## config.mk

```make
export PLATFORM = asap7
export DESIGN_NAME = stream_downsize
export DESIGN_NICKNAME = d
export VERILOG_FILES = /design/src/rtl/stream_pkg.sv /design/src/rtl/lsb_prio_enc.sv /design/src/rtl/stream_downsize.sv
export SDC_FILE = /design/constraint.sdc
export NUM_CORES = 1
export LEC_CHECK = 0
export CELL_PAD_IN_SITES_DETAIL_PLACEMENT = 0
export CELL_PAD_IN_SITES_GLOBAL_PLACEMENT = 1
export CORE_MARGIN = 2
export CORE_UTILIZATION = 49
export CORNER = BC
export DETAILED_ROUTE_END_ITERATION = 8
export DONT_BUFFER_PORTS = 1
export GPL_TIMING_DRIVEN = 1
export PLACE_DENSITY_LB_ADDON = 0.1
export SLEW_MARGIN = 20
export SYNTH_ARGS = -nofsm -noshare
export SYNTH_HDL_FRONTEND = slang
export SYNTH_HIERARCHICAL = 1
export SYNTH_MINIMUM_KEEP_SIZE = 0
export SYNTH_SLANG_ARGS = --single-unit
```

## constraint.sdc

```tcl
# times in ps, capacitances in fF
create_clock -name clk -period 320 [get_ports clk]
set_input_delay 16 -clock clk [delete_from_list [all_inputs] [get_ports clk]]
set_output_delay 16 -clock clk [all_outputs]
set_load 3 [all_outputs]
```

## src/rtl/stream_pkg.sv

```systemverilog
// Shared helpers for the stream width converters: lane index sizing and
// a single-bit-set test used to spot the final lane of a word.
package stream_pkg;

    localparam int unsigned MaxLanes = 64;
    localparam int unsigned MaxIdxW  = 6;

    typedef logic [MaxIdxW-1:0] lane_idx_t;

    function automatic int unsigned lane_idx_w(input int unsigned ratio);
        return $clog2(ratio);
    endfunction

    // Callers zero-extend their mask to MaxLanes bits.
    function automatic logic onehot_last(input logic [MaxLanes-1:0] mask);
        return $countones(mask) == 1;
    endfunction

endpackage

```

## src/rtl/lsb_prio_enc.sv

```systemverilog
// Priority encoder: index of the lowest set bit of mask, plus an any-set flag.
module lsb_prio_enc
    import stream_pkg::*;
#(
    parameter int unsigned N = 2,
    parameter int unsigned W = lane_idx_w(N)
) (
    input  logic [N-1:0] mask,
    output logic [W-1:0] idx,
    output logic         any
);

    always_comb begin
        idx = '0;
        any = |mask;
        // Walk downward so the lowest set bit is the last one written.
        for (int i = int'(N) - 1; i >= 0; i--) begin
            if (mask[i]) begin
                idx = W'(i);
            end
        end
    end

endmodule

```

## src/rtl/stream_downsize.sv

```systemverilog
// Wide-to-narrow stream converter: emits the kept lanes of each word, lowest first.
// Define STREAM_DOWNSIZE_BYPASS_EN to let a new word load as the final beat leaves.
module stream_downsize
    import stream_pkg::*;
#(
    parameter int unsigned T_DATA_WIDTH = 4,
    parameter int unsigned T_DATA_RATIO = 2
) (
    input  logic                    clk,
    input  logic                    rst,
    input  logic [T_DATA_WIDTH-1:0] s_data_i [T_DATA_RATIO-1:0],
    input  logic [T_DATA_RATIO-1:0] s_keep_i,
    input  logic                    s_last_i,
    input  logic                    s_valid_i,
    output logic                    s_ready_o,
    output logic [T_DATA_WIDTH-1:0] m_data_o,
    output logic                    m_last_o,
    output logic                    m_valid_o,
    input  logic                    m_ready_i
);

    localparam int unsigned IdxW = lane_idx_w(T_DATA_RATIO);

    logic [T_DATA_WIDTH-1:0] data_q [T_DATA_RATIO-1:0];
    logic [T_DATA_RATIO-1:0] rem_q;
    logic [T_DATA_RATIO-1:0] rem_d;
    logic                    last_q;
    logic [IdxW-1:0]         sel;
    logic                    busy;
    logic                    one_left;
    logic                    load;
    logic                    take;

    lsb_prio_enc #(
        .N (T_DATA_RATIO),
        .W (IdxW)
    ) u_enc (
        .mask (rem_q),
        .idx  (sel),
        .any  (busy)
    );

    assign one_left  = onehot_last(MaxLanes'(rem_q));
    assign m_valid_o = busy;
    assign m_data_o  = data_q[sel];
    assign m_last_o  = last_q & one_left;

`ifdef STREAM_DOWNSIZE_BYPASS_EN
    assign s_ready_o = ~busy | (m_ready_i & one_left);
`else
    assign s_ready_o = ~busy;
`endif

    assign load = s_valid_i & s_ready_o;
    assign take = m_valid_o & m_ready_i;

    // A load overrides the clear of the outgoing final lane.
    always_comb begin
        rem_d = rem_q;
        if (take) begin
            rem_d[sel] = 1'b0;
        end
        if (load) begin
            rem_d = s_keep_i;
        end
    end

    always_ff @(posedge clk or posedge rst) begin
        if (rst) begin
            rem_q  <= '0;
            last_q <= 1'b0;
            for (int i = 0; i < int'(T_DATA_RATIO); i++) begin
                data_q[i] <= '0;
            end
        end else begin
            rem_q <= rem_d;
            if (load) begin
                data_q <= s_data_i;
                last_q <= s_last_i;
            end
        end
    end

endmodule

```

==> reports/qor.txt, run 1 <==
GR Util M3 -> 6.17%
cell family with the largest share of critical-path delay -> simple AND/OR/NAND/NOR gates
worst min path class -> in -> reg
drt pass-1 iters -> 4
Setup Buffers After CTS -> 0
ranking of synthesized cells by area -> DFFASRHQNx1 46%, OA21x2 15%, OR3x1 8.7%, INVx1 6.3%, NAND2x1 4.8%
xor/xnor share of the synthesized area -> 1.78%
Die ar. -> 68.7 um^2
M2 usage -> 6.03%
leakage -> 5.16 nW
gr busiest metal -> M3
Final Slew Violations -> 0
post-synth top area share -> 46.2%
CP max stage delay -> 50 ps
Hold Violations, Final -> 0
yosys warns -> 33
fmax -> 5.80 GHz
crit-path max FO -> 14
most frequent cells in the layout -> 13 x INVx1, 13 x OA21x2, 11 x BUFx2, 11 x DFFASRHQNx1, 11 x TIEHIx1
total gr overflow -> 0
Final #Nets -> 102
Simple-Gate Fraction of Synth Area -> 19.7%
crit end category -> register
CP Cell Sequence -> INVx3 > OR2x2 > INVx3 > AND2x4 > AO221x2
WP data required -> 337 ps
Wirelength per Cell -> 1.53 um
GR Util All Layers -> 3.39%
number of global-route vias before repair -> 590
# setup viols final -> 0
Die Height -> 8.29 um
Worst setup SP type -> register
I/O pin cnt -> 22
Rel. slew slack -> 84.3%
worst-margin pin slew -> 50.2 ps
peak supply drop -> 0.00567 V
largest net degree at the start of global routing -> 15
post-route ant nets -> 0
DRC viols -> 0
Critical Path Slowest Stage Cell -> DFFASRHQNx1
Vias/cell -> 5.16
sequential-to-total area share from yosys stat -> 46.2%
total power -> 0.295 mW
CTS Root Cell -> BUFx2
Most common cell on crit path -> INVx3
final core occ -> 63.6%
switching power -> 0.115 mW
Final WS setup -> 148 ps
power share of the clock group -> 11.2%
CP Depth -> 5
Min-Delay Path Depth -> 2
leading area contributor after synthesis -> DFFASRHQNx1
switching share of power -> 38.8%
CTS clk-pin slew, worst paths -> 15 ps
FILL cells -> 102
Starting Density -> 52.9%
main combinational cell family by area after synthesis -> compound AO/OA/AOI/OAI gates
detailed placement HPWL -> 142 um
RSZ-0062 raised after global routing -> false
CP arrival -> 189 ps
placed instance area -> 10.0 um^2
Area growth syn-to-layout -> 20.2%
number of max-cap violations -> 0
complex-gate fraction of the synthesized area -> 20.0%
clock buffer depth -> 2
core area -> 17.1 um^2
TritonCTS clock tree -> done
Post-Synthesis Cell Area -> 9.03 um^2
row count -> 15
Worst-Skew Late Latency -> 29 ps
Cell Int Power -> 0.180 mW
combinational fraction of design power -> 53.7%
Layout Skew -> 1.42 ps
Chip Width -> 8.29 um
vias -> 598
Mapped Avg Cell Area -> 0.135 um^2
adder-cell area share of the yosys netlist -> 0%
Worst Path Buf+Inv -> 2
post-synthesis register bit count -> 11
antenna diode count -> 0
critical path class -> reg -> reg
DRT iter0 DRCs -> 17
final wirelength -> 177 um
R2R depth -> 5
Place WS -> 151 ps
share of post-route cells with drive strength above 1 -> 39.5%
Finished Cell Area -> 10.8 um^2
setup TNS -> 0 ps
Flop pwr share -> 35.1%
M4 Use GR -> 2.58%
PortBufs -> 0
Final Cycle Share -> 53.8%
# clock sinks -> 11
# H-tree levels -> 1
Syn Inst Count -> 67
GPL Wtd Cong -> 0.551
post-synthesis cell type count -> 18
CTS buffer count -> 3
min cycle time layout -> 172 ps
status -> finished, final reports clean
Pwr per Cell Area -> 27200 nW/um^2
first-pass GRT wire length -> 285 um
==> path summary, 6_finish.rpt <==
check / start / to / slack [ps]
max: rem_q[0] / rem_q[0] / 148
max reg2reg: rem_q[0] / rem_q[0] / 148
max in group asynchronous: rst / data_q[0] / 278
min: s_data_i[0] / data_q[0] / 2
min reg2reg: data_q[0] / data_q[0] / 49
min in group asynchronous: rst / data_q[1] / 3
==> metal layers <==
| layer | wire, um | part of all wire [%] |
|---|---|---|
| M2 | 56 | 32 |
| M3 | 78 | 44 |
| M4 | 30 | 17 |
| M5 | 11 | 6.2 |
| M6 | 0 | 0 |
| M7 | 0 | 0 |
==> metrics by stage <==
| stage | cells | hold slack, ps |
|---|---|---|
| after CTS | 115 | 1.84 |
| after global placement | 105 | 18.7 |
| after detailed placement | 105 | 18.7 |
| after floorplan | 77 | 15.6 |
| final | 116 | 2.45 |
| after global routing | 116 | 0.0991 |
==> area by class of cell <==
cell class / count / area (um^2) / share of cell area [%]
flip-flops and latches: 11 / 4.17 / 38.4
multi-input cells: 37 / 3.75 / 34.5
tie cells: 11 / 0.481 / 4.44
repair buffers: 7 / 0.510 / 4.70
well taps: 30 / 0.875 / 8.06
inverters: 16 / 0.773 / 7.12
clock buffers: 4 / 0.292 / 2.69
==> cells by family (layout without fill, tap and decap cells) <==
family          count (synthesis)  in the layout
flops                          11             11
simple gates                   19             19
other cells                     1             11
compound gates                 17             17
xor+xnor                        1              1
buf+inv                        18             27
==> power by group through the flow <==
stage,logic (mW),clock network [mW],registers [mW]
5_1_grt,0.166,0.0358,0.105
3_3_place_gp,0.155,0,0.105
6_report,0.158,0.0331,0.104
3_5_place_dp,0.155,0,0.105
4_1_cts,0.160,0.0333,0.104
2_1_floorplan,0.157,0,0.104
==> cells in the mapped netlist, drive strengths merged <==
cell type,number
TIEHI,1
XOR2,1
OR2,1
OA211,1
AO32,1
INV,16
NAND2,5
AND2,3
BUF,2
DFFASRHQN,11
AO21,1
AO221,1
OA21,13
OR3,9
NOR2,1
==> repair_timing <==
item	4_1_cts	5_1_grt
resized for setup	0	0
hold buffers	6	1
hold endpoints to repair	13	1
==> registers in the layout, indices dropped and copies added, names as in the netlist <==
register and flops:
data_q 8, last_q 1, rem_q 2
Power figures use the tool's default switching activity.
==> run 2: changes to the inputs <==
CORE_UTILIZATION = 41   (was 49)
clock period = 157 ps   (was 320 ps; I/O delays follow)
==> reports/qor.txt, run 2 (synthesis results as in run 1) <==
FILL cells -> 139
Place WS -> 6.32 ps
power share of the clock group -> 10.6%
Die ar. -> 75.5 um^2
placed instance area -> 10.5 um^2
Area growth syn-to-layout -> 37.0%
final wirelength -> 198 um
worst-margin pin slew -> 47.1 ps
final core occ -> 62.4%
register area -> 4.17 um^2
vias -> 687
worst min path class -> in -> reg
CTS buffer count -> 3
fmax -> 6.52 GHz
Worst-Skew Late Latency -> 29 ps
peak supply drop -> 0.0127 V
number of global-route vias before repair -> 694
row count -> 16
switching power -> 0.244 mW
M2 usage -> 6.07%
Finished Cell Area -> 12.4 um^2
clock buffer depth -> 2
drt pass-1 iters -> 2
Worst setup SP type -> register
min cycle time layout -> 153 ps
# clock sinks -> 11
Layout Skew -> 1.39 ps
Die Height -> 8.69 um
crit-path max FO -> 10
largest register by flop count -> data_q
GR Util All Layers -> 3.31%
GPL Wtd Cong -> 0.521
Final WS setup -> 3.58 ps
RSZ-0062 raised after global routing -> true
antenna diode count -> 0
post-route ant nets -> 0
GR Util M3 -> 5.91%
DRT iter0 DRCs -> 28
WP data required -> 173 ps
TritonCTS clock tree -> done
leakage -> 6.19 nW
critical path class -> reg -> reg
largest net degree at the start of global routing -> 12
post-route insts no fill -> 136
Final Cycle Share -> 97.7%
Placed Cells incl. Taps -> 111
CP Cell Sequence -> INVx1 > OR2x2 > INVx3 > AND2x4 > AO221x2
DRC viols -> 0
max reg flops -> 8
I/O pin cnt -> 22
most frequent cells in the layout -> 23 x BUFx2, 13 x INVx1, 13 x OA21x2
Final Slew Violations -> 0
CTS clk-pin slew, worst paths -> 15 ps
Chip Width -> 8.69 um
CTS Root Cell -> BUFx2
Critical Path Slowest Stage Cell -> DFFASRHQNx1
CP arrival -> 170 ps
biggest regs -> data_q: 8 flops, rem_q: 2 flops, last_q: 1 flops
# H-tree levels -> 1
number of max-cap violations -> 0
total power -> 0.652 mW
multi-input logic area -> 3.75 um^2
Starting Density -> 45.5%
Flop pwr share -> 32.2%
Final #Nets -> 120
Cell Int Power -> 0.408 mW
commonest non-fill, non-tap cell in the layout -> BUFx2
reg-to-reg slack, setup -> 4 ps
status -> finished, final reports clean
Rel. slew slack -> 85.3%
core area -> 19.8 um^2
switching share of power -> 37.5%
Vias/cell -> 5.05
M4 Use GR -> 1.60%
share of post-route cells with drive strength above 1 -> 50.0%
total gr overflow -> 0
first-pass GRT wire length -> 320 um
Pwr per Cell Area -> 52700 nW/um^2
CP max stage delay -> 45 ps
gr busiest metal -> M2
Wirelength per Cell -> 1.46 um
crit end category -> register
detailed placement HPWL -> 145 um
# setup viols final -> 0
Hold Violations, Final -> 0
combinational fraction of design power -> 57.2%
PortBufs -> 0
## run 2: changes by cell type in the layout (fill, tap and decap cells not counted), sizes merged
cell	previous run	this run
BUF	11	29
## run 2: power by group through the flow
stage               clock [mW]  sequential (mW)  combinational (mW)
detailed placement           0            0.214               0.348
global route            0.0741            0.213               0.391
floorplan                    0            0.211               0.319
finish                  0.0690            0.210               0.373
global placement             0            0.214               0.346
CTS                     0.0707            0.210               0.361
## run 2: layout make-up
| type | instances | share of cell area [%] |
|---|---|---|
| Sequential cell | 11 | 33.7 |
| Multi-Input combinational cell | 37 | 30.3 |
| Timing Repair Buffer | 25 | 15.9 |
| Tap cell | 32 | 7.55 |
| Inverter | 16 | 6.25 |
| Tie cell | 11 | 3.89 |
| Clock buffer | 4 | 2.36 |
## run 2: what timing repair did
action	in CTS	in global routing
hold endpoints to repair	22	0
resized for setup	0	0
hold buffers	19	0
setup buffers	1	2
endpoints found under the setup margin	4	4
## run 2: metal layers
| metal | wire length (um) | up-vias |
|---|---|---|
| M7 | 0 | - |
| M4 | 19 | 13 |
| M6 | 0 | 0 |
| M3 | 87 | 37 |
| M5 | 19 | 0 |
| M2 | 71 | 362 |
| M1 | - | 275 |
## run 2: path summary, 6_finish.rpt
path,startpoint,to,cells past startpoint
worst max-delay path,rem_q[1],rem_q[0],5
worst min-delay path,s_data_i[3],data_q[3],3
worst max register to register,rem_q[1],rem_q[0],5
worst min register to register,data_q[0],data_q[0],2
max in group asynchronous,rst,data_q[1],4
min in group asynchronous,rst,data_q[0],4
## run 2: metrics by stage
| step | setup TNS, ps | hold WS [ps] |
|---|---|---|
| 6_report | 0 | 5.05 |
| 5_1_grt | -5.53 | 3.90 |
| 4_1_cts | 0 | 4.25 |
| 3_5_place_dp | 0 | 11.6 |
| 3_3_place_gp | 0 | 11.4 |
| 2_1_floorplan | 0 | 7.43 |
## run 2: worst max-delay path: cells and delay by family, from the launching register on
kind,cells,cell delay [ps]
AO/OA/AOI/OAI,1,25
buffers and inverters,2,21
flip-flops,1,45
AND/OR/NAND/NOR,2,46
==> run 3: changes to the inputs <==
PLACE_DENSITY = 0.85   (was unset)
PLACE_DENSITY_LB_ADDON = unset   (was 0.1)
==> reports/qor.txt, run 3 (synthesis results as in run 1) <==
largest register by flop count -> data_q
share of post-route cells with drive strength above 1 -> 50.0%
vias -> 711
commonest non-fill, non-tap cell in the layout -> BUFx2
CP arrival -> 174 ps
Min-Delay Path Depth -> 3
wire length on M2 -> 61 um
# clock sinks -> 11
Wirelength per Cell -> 1.54 um
final wirelength -> 210 um
total gr overflow -> 0
uppermost layer routed -> M5
worst-margin pin slew -> 44.5 ps
biggest regs -> data_q: 8 flops, rem_q: 2 flops, last_q: 1 flops
reg-to-reg slack, setup -> 1 ps
crit-path max FO -> 8
Finished Cell Area -> 12.3 um^2
GR Util All Layers -> 3.29%
CTS buffer count -> 3
register area -> 4.17 um^2
DRT iter0 DRCs -> 28
RSZ-0062 raised after global routing -> true
GPL Wtd Cong -> 0.540
Worst-Skew Late Latency -> 30 ps
Resized Gates After CTS -> 0
antenna diode count -> 0
WL M4 -> 27 um
crit end category -> register
multi-input logic area -> 3.83 um^2
# H-tree levels -> 1
FILL cells -> 122
Area growth syn-to-layout -> 36.3%
WP data required -> 175 ps
first-pass GRT wire length -> 311 um
peak supply drop -> 0.0132 V
CTS Root Cell -> BUFx2
worst min-delay path startpoint -> s_data_i[2]
Worst setup SP type -> register
PortBufs -> 0
drt pass-1 iters -> 2
Worst setup startpoint -> rem_q[1]
leakage -> 6.14 nW
Final Slew Violations -> 0
critical path class -> reg -> reg
Vias/cell -> 5.23
DRC viols -> 0
setup TNS -> 0 ps
# setup viols final -> 0
worst min path class -> in -> reg
Die Height -> 8.69 um
DR WL M3 -> 102 um
Layout Skew -> 1.19 ps
detailed placement HPWL -> 148 um
Die ar. -> 75.5 um^2
I/O pin cnt -> 22
number of global-route vias before repair -> 689
Chip Width -> 8.69 um
most frequent cells in the layout -> 23 x BUFx2, 13 x INVx1, 13 x OA21x2
row count -> 16
Rel. slew slack -> 86.1%
r2r startpoint -> rem_q[1]
status -> finished, final reports clean
Hold Violations, Final -> 0
core area -> 19.8 um^2
Pwr per Cell Area -> 53100 nW/um^2
clock buffer depth -> 2
Starting Density -> 45.5%
R2R depth -> 5
min cycle time layout -> 156 ps
TritonCTS clock tree -> done
fmax -> 6.43 GHz
max reg flops -> 8
Final Cycle Share -> 99.0%
number of max-cap violations -> 0
CTS clk-pin slew, worst paths -> 16 ps
post-route ant nets -> 0
largest net degree at the start of global routing -> 12
placed instance area -> 10.5 um^2
Final #Nets -> 120
-- run 3: worst paths after layout --
path                        endpoint
max in group asynchronous   rem_q[0]
hold / removal             data_q[2]
min in group asynchronous  data_q[2]
setup reg to reg            rem_q[1]
setup / recovery            rem_q[1]
hold reg to reg            data_q[2]
-- run 3: area by class of cell --
cell class                      count  area share (%)
Clock buffer                        4            2.37
Inverter                           16            6.28
Multi-Input combinational cell     38            31.2
Sequential cell                    11            33.9
Tap cell                           32            7.58
Tie cell                           11            3.91
Timing Repair Buffer               24            14.8
-- run 3: repair_timing --
| item | CTS | global route |
|---|---|---|
| hold endpoints to repair | 22 | 0 |
| endpoints found under the setup margin | 4 | 4 |
| setup buffers | 1 | 1 |
| pin swaps | 0 | 0 |
| gates cloned | 0 | 1 |
| hold buffers | 19 | 0 |
-- run 3: through the flow --
step                std cells  hold slack, ps  setup WS (ps)  power, mW  util (%)
floorplan                  77            7.43           6.29      0.530         -
global placement          111            10.8           7.68      0.559      52.7
finish                    136            3.93           1.50      0.654      62.1
detailed placement        111            11.3           7.21      0.563      52.7
global route              136            3.36          -1.68      0.676      62.1
CTS                       134            4.25           2.61      0.641      61.2
-- run 3: report_power, final --
group          internal [mW]  switching, mW  leakage (nW)
registers              0.183         0.0277          1.33
logic                  0.186          0.187          4.64
clock network         0.0338         0.0369         0.174
total                  0.403          0.251          6.14
-- run 3: layer usage --
metal,track usage (%),up-vias
M3,6.11,51
M2,5.51,369
M4,1.54,15
M6,0,0
M1,-,276
M5,3.18,0
M7,0,-
-- run 3: critical path, stage by stage, from the launching register on --
cell	delay, ps
DFFASRHQNx1	45
INVx1	17
OR2x2	28
BUFx3	20
AO21x1	14
AO32x1	18
